## src/rtl/fetch_buffer_pkg.sv

```systemverilog
// Shared definitions for the instruction fetch buffer: defaults, FSM states and queue entry layout.
package fetch_buffer_pkg;

    localparam int          FB_DEPTH    = 4;
    localparam logic [31:0] FB_RESET_PC = 32'h0000_0000;

    typedef enum logic [1:0] {
        IDLE  = 2'd0,
        REQ   = 2'd1,
        DRAIN = 2'd2
    } fetch_state_t;

    typedef struct packed {
        logic [31:0] pc;
        logic [31:0] instr;
    } fetch_entry_t;

    function automatic logic [31:0] word_align(input logic [31:0] addr);
        return addr & 32'hFFFF_FFFC;
    endfunction

endpackage

```

## src/rtl/fetch_fifo.sv

```systemverilog
// Circular instruction queue of {pc, instr} with read/write pointers, occupancy count and flush.
module fetch_fifo
    import fetch_buffer_pkg::*;
#(
    parameter int DEPTH = FB_DEPTH,
    localparam int PW = $clog2(DEPTH),
    localparam int CW = PW + 1
) (
    input  logic          clk,
    input  logic          reset,
    input  logic          flush,
    input  logic          push,
    input  fetch_entry_t  push_data,
    input  logic          pop,
    output logic          not_empty,
    output fetch_entry_t  head,
    output logic [CW-1:0] count
);

    fetch_entry_t  mem [DEPTH];
    logic [PW-1:0] wr_ptr;
    logic [PW-1:0] rd_ptr;
    logic [CW-1:0] cnt_q;

    always_ff @(posedge clk or negedge reset) begin
        if (!reset) begin
            wr_ptr <= '0;
            rd_ptr <= '0;
            cnt_q  <= '0;
        end else if (flush) begin
            wr_ptr <= '0;
            rd_ptr <= '0;
            cnt_q  <= '0;
        end else begin
            if (push) wr_ptr <= wr_ptr + 1'b1;
            if (pop)  rd_ptr <= rd_ptr + 1'b1;
            cnt_q <= cnt_q + CW'(push) - CW'(pop);
        end
    end

    // Storage needs no reset: the head is masked to zero whenever the queue is empty.
    always_ff @(posedge clk) begin
        if (push && !flush) mem[wr_ptr] <= push_data;
    end

    assign count     = cnt_q;
    assign not_empty = (cnt_q != '0);
    assign head      = not_empty ? mem[rd_ptr] : '0;

endmodule

```

## src/rtl/fetch_buffer.sv

```systemverilog
// Instruction fetch unit: single-outstanding memory requester feeding an in-order instruction queue,
// with redirect flush and discard of in-flight data.
module fetch_buffer
    import fetch_buffer_pkg::*;
#(
    parameter int          DEPTH    = FB_DEPTH,
    parameter logic [31:0] RESET_PC = FB_RESET_PC
) (
    input  logic         clk,
    input  logic         reset,
    output logic         imem_req,
    output logic [31:0]  imem_addr,
    input  logic         imem_ack,
    input  logic [31:0]  imem_rdata,
    output logic         instr_valid,
    output logic [31:0]  instr,
    output logic [31:0]  instr_pc,
    input  logic         instr_ready,
    input  logic         redirect,
    input  logic [31:0]  redirect_pc,
    output fetch_state_t state_dbg
);

    localparam int CW = $clog2(DEPTH) + 1;

    fetch_state_t  state_q, state_d;
    logic [31:0]   fetch_pc_q, fetch_pc_d;
    logic [31:0]   req_addr_q;
    logic [CW-1:0] occ;
    logic [CW-1:0] occ_after_ack;
    logic          issue_now, keep_data, push, pop, credit_after_ack;
    fetch_entry_t  head;

    // Handshakes: memory side -- imem_req/imem_addr hold until the edge that samples imem_ack=1,
    // which completes the request; decoder side -- the head transfers on an edge with
    // instr_valid && instr_ready, unless redirect is high, which flushes instead.
    assign pop       = instr_valid && instr_ready && !redirect;
    assign issue_now = reset && (state_q == IDLE) && !redirect && (occ < CW'(DEPTH));
    assign keep_data = issue_now || (state_q == REQ);
    assign push      = keep_data && imem_ack && !redirect;

    // Occupancy seen by the next request if the current one completes now; never overflows
    // because a kept request only exists while occ < DEPTH.
    assign occ_after_ack    = occ + CW'(1) - CW'(pop);
    assign credit_after_ack = (occ_after_ack < CW'(DEPTH));

    always_comb begin
        state_d    = state_q;
        fetch_pc_d = fetch_pc_q;
        if (redirect)  fetch_pc_d = word_align(redirect_pc);
        else if (push) fetch_pc_d = fetch_pc_q + 32'd4;

        case (state_q)
            IDLE: begin
                if (issue_now) state_d = (imem_ack && !credit_after_ack) ? IDLE : REQ;
            end
            REQ: begin
                if (redirect)      state_d = imem_ack ? IDLE : DRAIN;
                else if (imem_ack) state_d = credit_after_ack ? REQ : IDLE;
            end
            DRAIN: begin
                if (imem_ack) state_d = IDLE;
            end
            default: state_d = IDLE;
        endcase
    end

    always_ff @(posedge clk or negedge reset) begin
        if (!reset) begin
            state_q    <= IDLE;
            fetch_pc_q <= word_align(RESET_PC);
            req_addr_q <= '0;
        end else begin
            state_q    <= state_d;
            fetch_pc_q <= fetch_pc_d;
            if (state_d == REQ) req_addr_q <= fetch_pc_d;
        end
    end

    // In DRAIN fetch_pc already holds the redirect target, so the bus shows the captured address.
    assign imem_req  = issue_now || (state_q != IDLE);
    assign imem_addr = (state_q != IDLE) ? req_addr_q : (issue_now ? fetch_pc_q : 32'h0);

    fetch_fifo #(.DEPTH(DEPTH)) u_fifo (
        .clk       (clk),
        .reset     (reset),
        .flush     (redirect),
        .push      (push),
        .push_data ('{pc: fetch_pc_q, instr: imem_rdata}),
        .pop       (pop),
        .not_empty (instr_valid),
        .head      (head),
        .count     (occ)
    );

    assign instr     = head.instr;
    assign instr_pc  = head.pc;
    assign state_dbg = state_q;

endmodule

```

## config.mk

```make
export PLATFORM = ihp-sg13g2
export DESIGN_NAME = fetch_buffer
export DESIGN_NICKNAME = d
export VERILOG_FILES = /design/src/rtl/fetch_buffer_pkg.sv /design/src/rtl/fetch_fifo.sv /design/src/rtl/fetch_buffer.sv
export SDC_FILE = /design/constraint.sdc
export NUM_CORES = 1
export LEC_CHECK = 0
export ABC_AREA = 1
export ABC_CLOCK_PERIOD_IN_PS = 1800
export BUFFER_PORTS_ARGS = -buffer_cell sg13g2_buf_4
export CAP_MARGIN = 20
export CORE_UTILIZATION = 40
export CTS_BUF_LIST = sg13g2_buf_16
export DETAILED_ROUTE_END_ITERATION = 16
export SYNTH_ARGS = -nofsm -noshare
export SYNTH_HDL_FRONTEND = slang
export SYNTH_HIERARCHICAL = 1
export SYNTH_SLANG_ARGS = --single-unit
```

## constraint.sdc

```tcl
create_clock -name clk -period 1.8 [get_ports clk]
set_input_delay 0 -clock clk [delete_from_list [all_inputs] [get_ports clk]]
set_output_delay 0 -clock clk [all_outputs]
set_load 0.05 [all_outputs]
```

Word level (Yosys, flattened, before mapping):

Memory sizes are Yosys's and may differ from the RTL's.
Cells that the tools add are included.
W data, S select, Z words.

* register bits: 73
* RAM bits: 256
* input port bits: 69
* output and inout bits: 100
* word-level logic and storage cells: 57
* memories: 1

* add/sub/neg operators: 7
* $lt $le $gt $ge: 2
* eq/ne operators: 3
* multiplexer cells: 20
* reduce and logical (&&, ||, !) cells: 18

Memories
* u_fifo.mem: words 4, bits a word 64, read ports 1, clocked after Yosys merged registers in 0, write ports 1, line fetch_fifo.sv:20 `fetch_entry_t mem [DEPTH];`

Operators by type and width (count)
* $mux W32: 4
* $mux W64: 1
* $add A32 B3 Y32 const B: 1
* $mux W2: 9
* $logic_and A1 B1 Y1: 9
* $lt A3 B3 Y1 const B: 2
* $pmux W2 S3: 1
* $reduce_bool A2 Y1: 3
* $sub A3 B1 Y3: 2
* $add A2 B1 Y2 const B: 2
* $eq A2 B1 Y1 const B: 2
* $mux W1: 4
* $add A3 B1 Y3: 1
* $add A3 B1 Y3 const B: 1
* $mux W3: 1
* $reduce_bool A3 Y1: 1
* $eq A2 B2 Y1 const B: 1
* $logic_not A1 Y1: 2
* $logic_not A2 Y1: 1
* $logic_or A1 B1 Y1: 2

Longest topological paths before layout:

Gate-level depths: netlist of the first run.

* depth after elaboration: 11
* gate-level depth with buffers: 20
* gate-level depth less buffers: 19

Hierarchy:

The synthesis of the first run kept the hierarchy.

By module, submodules not included
* fetch_fifo: times used 1, cells an instance 1434, area each 22930.4 µm², seq. area each 12884.1 µm²
* fetch_buffer: times used 1, cells an instance 423, area each 6305.0 µm², seq. area each 3233.3 µm²

Worst setup path after synthesis of the first run:

OpenSTA, ideal clock, no wires.

* path kind: register to register
* from: register u_fifo.cnt_q[1], in the netlist u_fifo/count[1]
* to: register req_addr_q[17]
* data arrival time: 1690 ps
* required time: 1678 ps
* path slack: -12 ps
* cell stages (with the launch flop): 13
* buffers on the path: 3
* period minus slack after synthesis: 1812 ps
* cell sequence: dfrbpq_1 -> nor3_2 -> buf_2 -> buf_1 -> inv_1 -> nand3_1 -> nand3_1 -> xnor2_1 -> nand2_1 -> nand2_1 -> inv_1 -> buf_1 -> mux2_1

* longest elaborated chain between the ends: 11
* elaborated cells between the ends (all ways): 22
* those cells by class: add/sub (2); order compare (2); eq/ne (1); mux (8); reduce/logical (9)

Ends and longest elaborated chain
* start: declaration: line fetch_fifo.sv:23 `logic [CW-1:0] cnt_q;`
* start signal: assignment: line fetch_fifo.sv:37 `cnt_q <= cnt_q + CW'(push) - CW'(pop);`
* $reduce_bool A3 Y1 (*): line fetch_fifo.sv:47 `assign not_empty = (cnt_q != '0);`
* net instr_valid: line fetch_buffer.sv:15 `output logic instr_valid,`
* $logic_and A1 B1 Y1 (*) (2 in a row): line fetch_buffer.sv:37 `assign pop = instr_valid && instr_ready && !redirect;`
* $sub A3 B1 Y3 (*): line fetch_buffer.sv:44 `assign occ_after_ack = occ + CW'(1) - CW'(pop);`
* $lt A3 B3 Y1 (*): line fetch_buffer.sv:45 `assign credit_after_ack = (occ_after_ack < CW'(DEPTH));`
* $logic_not A1 Y1: line fetch_buffer.sv:55 `if (issue_now) state_d = (imem_ack && !credit_after_ack) ? IDLE : REQ;`
* $logic_and A1 B1 Y1: line fetch_buffer.sv:55
* $mux W1: line fetch_buffer.sv:55
* $mux W2: line fetch_buffer.sv:55
* $pmux W2 S3 (*): line fetch_buffer.sv:53 `case (state_q)`
* $eq A2 B1 Y1 (*): line fetch_buffer.sv:76 `if (state_d == REQ) req_addr_q <= fetch_pc_d;`
* end signal: assignment: line fetch_buffer.sv:76
* end: declaration: line fetch_buffer.sv:28 `logic [31:0] req_addr_q;`

Mark *: on every way through the listed nets, which the timed path passes. The rest lies on a longest branch.
A chain may end at the register's enable or synchronous reset.

Worst setup path after layout of the first run:

* from: register u_fifo.cnt_q[2], in the netlist u_fifo/count[2]
* to: register req_addr_q[30]

* longest elaborated chain between the ends: 11
* elaborated cells between the ends (all ways): 22
* those cells by class: add/sub (2); order compare (2); eq/ne (1); mux (8); reduce/logical (9)

Ends and longest elaborated chain
* branches (longest 11 deep; another with $add A3 B1 Y3)

Several ways; the timed one is not identified.

==> results.sh, run 1 <==
export IMPL_outcome="complete, but fails checks"
export IMPL_violations="setup timing"
export IMPL_firstDrtPassIters=4
export IMPL_synth_area_per_cell_um2=15.7
export IMPL_slowest_stage="dfrbpq_1"
export IMPL_fill_cells=4104
export IMPL_drv_fanout=0
export IMPL_vias_per_cell=5.39
export IMPL_layout_drive_gt1_share_pct=12.3
export IMPL_numPortBuffers=166
export IMPL_gp_congestion=0.517
export IMPL_rsz0062_at_grt="true"
export IMPL_die_h_um=305
export IMPL_min_path_cells=3
export IMPL_worst_hold_slack_ps=69.7
export IMPL_critPathKind="flop to flop"
export IMPL_power_density_mw_per_mm2=653
export IMPL_setup_viol=2
export IMPL_tightest_slew_ps=265
export IMPL_first_global_vias=14284
export IMPL_required_ps=1950
export IMPL_cts_root_buf="buf_16"
export IMPL_hold_viol_final=0
export IMPL_fin_crit_ps=1810
export IMPL_wl_um=58200
export IMPL_grt_max_degree=9
export IMPL_die_area_mm2=0.0932
export IMPL_synth_comb_area_leader="simple AND/OR/NAND/NOR gates"
export IMPL_cts_tree="built"
export IMPL_ff2ff_path_depth=20
export IMPL_slew_headroom_pct=89.4
export IMPL_crit_top_cell="nand2_2"
export IMPL_leakage_nw=2400
export IMPL_startpoint_type="flop"
export IMPL_syn_area_mm2=0.0292
export IMPL_core_area_mm2=0.0724
export IMPL_synth_compound_area_share_pct=16.6
export IMPL_nWellTaps=0
export IMPL_finClkSkew_ps=4.96
export IMPL_yosysTopAreaCell="dfrbpq_1"
export IMPL_max_freq_ghz=0.553
export IMPL_wl_per_cell_um=23.0
export IMPL_cts_max_level=3
export IMPL_drv_cap=0
export IMPL_path_cells="nor2_2 > nand2_2 > nand2_2 > nand3_1 > buf_4 > nor2_2 > nand2_2 > inv_2 > nand3_1 > nor2_2 > nand2_2 > nor2_2 > nand2_2 > inv_4 > buf_1 > nand3_1 > xnor2_1 > nand2_1 > nand3_1 > nand2_1"
export IMPL_synth_simple_area_share_pct=17.8
export IMPL_cts_clk_slew_worst_paths_ps=20
export IMPL_synth_flop_cell="dfrbpq_1"
export IMPL_ir_drop_mv=22.9
export IMPL_worst_slack_ps=-7.54
export IMPL_synthCells=1857
export IMPL_slowest_delay_ps=180
export IMPL_drtIter0Drc=529
export IMPL_pin_count=169
export IMPL_area_growth_pct=29.6
export IMPL_grt_pass1_wl_um=92500
export IMPL_synthXorXnorAreaFrac_pct=0.348
export IMPL_clock_sinks=329
export IMPL_clk_latency_ps=270
export IMPL_antenna_found_initial=0
export IMPL_yosys_top_cells_area="dfrbpq_1 55%, o21ai_1 12%, nand2_1 8.8%"
export IMPL_crit_path_end_kind="flop"
export IMPL_cp_arrival_ps=1960
export IMPL_ant_nets=0
export IMPL_synth_cells_most_frequent="385 x o21ai_1, 353 x nand2_1, 329 x dfrbpq_1, 195 x inv_1, 143 x a21oi_1"
export IMPL_drc_errors=0
export IMPL_antenna_cells=0
export IMPL_clockBufferDepth=3
export IMPL_hp_class="input pin to flop"
export IMPL_dpl_cell_count=2390
export IMPL_fp_dieW_um=305
export IMPL_ys_types=30
export IMPL_multi_input_area_mm2=0.0106
export IMPL_seq_area_frac_synth_pct=55.1
export IMPL_nets=2592
export IMPL_period_share_pct=100
export IMPL_yosysWarnings=4
export IMPL_instances_no_fill=2529
export IMPL_yosysTopAreaCellShare_pct=55.1
export IMPL_yosys_cell_count_top_type="o21ai_1"
export IMPL_synth_seq_cells=329
export IMPL_grt_usage_pct=8.15
export IMPL_grt_overflow_total=0
export IMPL_muxShareOfSynthArea_pct=1.37
export IMPL_num_vias=13625
export IMPL_dp_hpwl_um=44600
export IMPL_cp_max_fo=4
export IMPL_start_util_pct=40.4
export IMPL_seqCellArea_mm2=0.0161
export IMPL_cts_buffers=51
export IMPL_rows=71
export IMPL_finalMaxSlewViolations=0
## worst paths after layout
kind,endpoint,start,slack (ps)
setup reg to reg,req_addr_q[30]$_DFFE_PN0P_,u_fifo/count[2]$_DFF_PN0_,-8
max in group asynchronous,u_fifo/wr_ptr[1]$_DFFE_PN0P_,reset,560
min in group asynchronous,fetch_pc_q[7]$_DFF_PN0_,reset,90
hold / removal,u_fifo/rd_ptr[1]$_DFFE_PN0P_,redirect,70
hold reg to reg,u_fifo/mem[1][53]$_DFFE_PP_,u_fifo/mem[1][53]$_DFFE_PP_,280
setup / recovery,req_addr_q[30]$_DFFE_PN0P_,u_fifo/count[2]$_DFF_PN0_,-8
## metal layers
| layer | global-route usage [%] | up-vias | wire length [um] |
|---|---|---|---|
| Metal3 | 13.9 | 136 | 26700 |
| Metal2 | 19.1 | 6102 | 30800 |
| Metal1 | - | 7385 | - |
| Metal5 | 0 | - | 2 |
| Metal4 | 0.0822 | 2 | 728 |
## kinds of logic (layout without fill, tap and decap cells)
| logic type | count (synthesis) | count (layout) |
|---|---|---|
| AO/OA/AOI/OAI | 532 | 532 |
| XOR/XNOR | 7 | 7 |
| buffers and inverters | 324 | 741 |
| flip-flops | 329 | 329 |
| multiplexers | 22 | 22 |
| other | 1 | 256 |
| AND/OR/NAND/NOR | 642 | 642 |
## where the power goes
| group | internal, mW | switching (mW) | total, mW |
|---|---|---|---|
| Sequential | 11.7 | 0.435 | 12.1 |
| Combinational | 2.16 | 3.51 | 5.67 |
| Clock | 4.68 | 2.25 | 6.93 |
## flip-flops by register name (all words and copies together), names as in the netlist
signal         cells
u_fifo/mem       256
u_fifo/rd_ptr      2
state_dbg          2
fetch_pc_q        32
req_addr_q        32
u_fifo/wr_ptr      2
u_fifo/count       3
## what timing repair did
item	in CTS	in global routing
setup buffers	3	13
hold buffers	64	0
resized for setup	4	10
endpoints found under the hold margin	173	0
setup endpoints to repair	13	55
pin swaps	2	7
## per-stage QoR
stage	power (mW)	utilization [%]	TNS (ps)	setup slack, ps	cell area, um2
2_1_floorplan	15.7	-	0	7.90	31100
3_3_place_gp	17.7	47.0	0	22.7	34000
3_5_place_dp	17.8	47.0	-4.68	-4.68	34000
4_1_cts	24.9	52.1	0	8.37	37800
5_1_grt	25.7	52.3	-1700	-170	37900
6_report	24.7	52.3	-12.8	-7.54	37900
## critical path, delay by kind of cell, from the launching register on
family	cells	cell delay (ps)
xor+xnor	1	120
flops	1	180
simple gates	15	1120
buf+inv	4	280
## cells in the final DEF (no fill, tap or decap), drive strengths merged
master       count
a21o             2
a21oi          143
a221oi           1
a22oi            1
and2             4
and3             1
buf            476
dfrbpq         329
dlygate4sd3     64
inv            201
mux2            22
nand2          360
nand2b         137
nand3           87
nand4            3
nor2            28
nor2b            3
nor3            18
nor4             1
o21ai          385
tiehi          256
xnor2            6
xor2             1
## cell type report
type | count | area share [%]
flip-flops and latches | 329 | 42.5
multi-input cells | 1203 | 27.9
repair buffers | 482 | 14.7
clock buffers | 58 | 6.94
tie cells | 256 | 4.90
inverters | 200 | 2.92
clock inverters | 1 | 0.0144
(Power assumes the default switching activity.)
==> run 2: changes to the inputs <==
- CAP_MARGIN: 20 -> 0
- RECOVER_POWER: not set -> 50
==> run 2 against run 1 <==
Against the previous run: the run still ends with setup timing unresolved; final cell count unchanged; sequential power about the same; global-route usage unchanged; critical path depth unchanged; highest routed layer unchanged.
==> results.sh, run 2 (same netlist as run 1, synthesis figures left out) <==
export IMPL_outcome="complete, but fails checks"
export IMPL_violations="setup timing"
export IMPL_hp_class="input pin to flop"
export IMPL_ir_drop_mv=22.9
export IMPL_rsz0062_at_grt="true"
export IMPL_fill_cells=4107
export IMPL_max_freq_ghz=0.554
export IMPL_finalMaxSlewViolations=0
export IMPL_layout_common_cells="385 x o21ai_1, 348 x nand2_1, 328 x dfrbpq_1"
export IMPL_grt_overflow_total=0
export IMPL_drv_fanout=0
export IMPL_drv_cap=0
export IMPL_final_core_util_pct=52.3
export IMPL_ant_nets=0
export IMPL_wl_per_cell_um=23.0
export IMPL_first_global_vias=14284
export IMPL_finClkSkew_ps=5.29
export IMPL_cts_root_buf="buf_16"
export IMPL_ff2ff_path_depth=20
export IMPL_min_path_cells=3
export IMPL_grt_pass1_wl_um=92500
export IMPL_clockBufferDepth=3
export IMPL_drc_errors=0
export IMPL_antenna_found_initial=0
export IMPL_fin_crit_ps=1810
export IMPL_layout_drive_gt1_share_pct=12.2
export IMPL_die_h_um=305
export IMPL_grt_metal2_usage_pct=19.1
export IMPL_num_vias=13602
export IMPL_cts_clk_slew_worst_paths_ps=20
export IMPL_nets=2592
export IMPL_required_ps=1950
export IMPL_cts_tree="built"
export IMPL_stdcell_area_mm2=0.0379
export IMPL_critPathKind="flop to flop"
export IMPL_placed_cell_area_mm2=0.0340
export IMPL_leakage_nw=2400
export IMPL_worst_slack_ps=-6.49
export IMPL_vias_per_cell=5.38
export IMPL_gr_max_usage_layer="Metal2"
export IMPL_cp_arrival_ps=1960
export IMPL_clock_sinks=329
export IMPL_firstDrtPassIters=4
export IMPL_grt_usage_pct=8.15
export IMPL_grt_max_degree=9
export IMPL_core_area_mm2=0.0724
export IMPL_rows=71
export IMPL_cp_max_fo=4
export IMPL_pin_count=169
export IMPL_pre_cts_ws_ps=-4.68
export IMPL_nWellTaps=0
export IMPL_top_regs="u_fifo/mem: 256 flops, fetch_pc_q: 32 flops, req_addr_q: 32 flops"
export IMPL_die_area_mm2=0.0932
export IMPL_startpoint_type="flop"
export IMPL_antenna_cells=0
export IMPL_numPortBuffers=166
export IMPL_seqCellArea_mm2=0.0161
export IMPL_largest_register="u_fifo/mem"
export IMPL_drtIter0Drc=525
export IMPL_grt_use_metal3_pct=13.9
export IMPL_slew_headroom_pct=89.4
export IMPL_clk_latency_ps=270
export IMPL_power_density_mw_per_mm2=653
export IMPL_fp_dieW_um=305
export IMPL_final_common_cell="o21ai_1"
export IMPL_gr_usage_metal4_pct=0.0822
export IMPL_setup_viol=2
export IMPL_area_growth_pct=29.5
export IMPL_dp_hpwl_um=44600
export IMPL_cts_buffers=51
export IMPL_multi_input_area_mm2=0.0106
export IMPL_crit_path_end_kind="flop"
export IMPL_start_util_pct=40.4
export IMPL_gp_congestion=0.517
export IMPL_wl_um=58200
export IMPL_tightest_slew_ps=265
export IMPL_hold_viol_final=0
export IMPL_period_share_pct=100
export IMPL_largest_register_ff_count=256
export IMPL_cts_max_level=3
==> run 2: cell count changes in the layout (fill, tap and decap cells not counted) <==
cell | before | now
buf_4 | 183 | 181
nor3_2 | 6 | 5
nor3_1 | 12 | 13
buf_1 | 194 | 196
==> run 2: cell type report <==
| type | count | area share (%) |
|---|---|---|
| clock buffer | 58 | 6.95 |
| clock inverter | 1 | 0.0144 |
| inverter | 200 | 2.92 |
| multi-input combinational | 1203 | 27.9 |
| sequential | 329 | 42.6 |
| tie | 256 | 4.91 |
| timing repair buffer | 482 | 14.7 |
==> run 2: through the flow <==
step	hold WS, ps	power [mW]	setup TNS, ps	std cells
3_3_place_gp	151	17.7	0	2390
6_report	70.0	24.7	-10.7	2529
2_1_floorplan	58.6	15.7	0	2112
4_1_cts	34.0	24.9	0	2516
5_1_grt	55.9	25.7	-2050	2529
3_5_place_dp	153	17.8	-4.68	2390
==> run 2: critical path: stages (launching register included) <==
cell and delay, ps:
dfrbpq_1 180, nor2_2 70, nand2_2 60, nand2_2 40, nand3_1 100, buf_4 120
nor2_2 60, nand2_2 70, inv_2 40, nand3_1 120, nor2_2 100, nand2_2 80
nor2_2 80, nand2_2 90, inv_4 50, buf_1 70, nand3_1 90, xnor2_1 120
nand2_1 50, nand3_1 70, nand2_1 40
==> run 2: repair_timing <==
| item | CTS | global route |
|---|---|---|
| pin swaps | 2 | 7 |
| endpoints found under the hold margin | 173 | 0 |
| hold buffers | 64 | 0 |
| setup buffers | 3 | 13 |
| endpoints found under the setup margin | 13 | 55 |
| resized for setup | 4 | 10 |
==> run 2: final timing paths <==
check	slack, ps	endpoint	from
setup / recovery	-6	req_addr_q[30]$_DFFE_PN0P_	u_fifo/count[2]$_DFF_PN0_
hold / removal	70	u_fifo/rd_ptr[1]$_DFFE_PN0P_	redirect
setup reg to reg	-6	req_addr_q[30]$_DFFE_PN0P_	u_fifo/count[2]$_DFF_PN0_
hold reg to reg	280	u_fifo/mem[1][53]$_DFFE_PP_	u_fifo/mem[1][53]$_DFFE_PP_
max in group asynchronous	570	u_fifo/wr_ptr[1]$_DFFE_PN0P_	reset
min in group asynchronous	100	fetch_pc_q[7]$_DFF_PN0_	reset
==> run 2: where the power goes <==
group,total (mW),internal (mW),switching [mW]
Combinational,5.66,2.16,3.51
Clock,6.93,4.68,2.25
Sequential,12.1,11.7,0.434
==> run 2: layer usage <==
metal / wire (um) / share of wire, %
Metal5: 2 / 0.0034
Metal4: 805 / 1.4
Metal3: 26700 / 46
Metal2: 30700 / 53
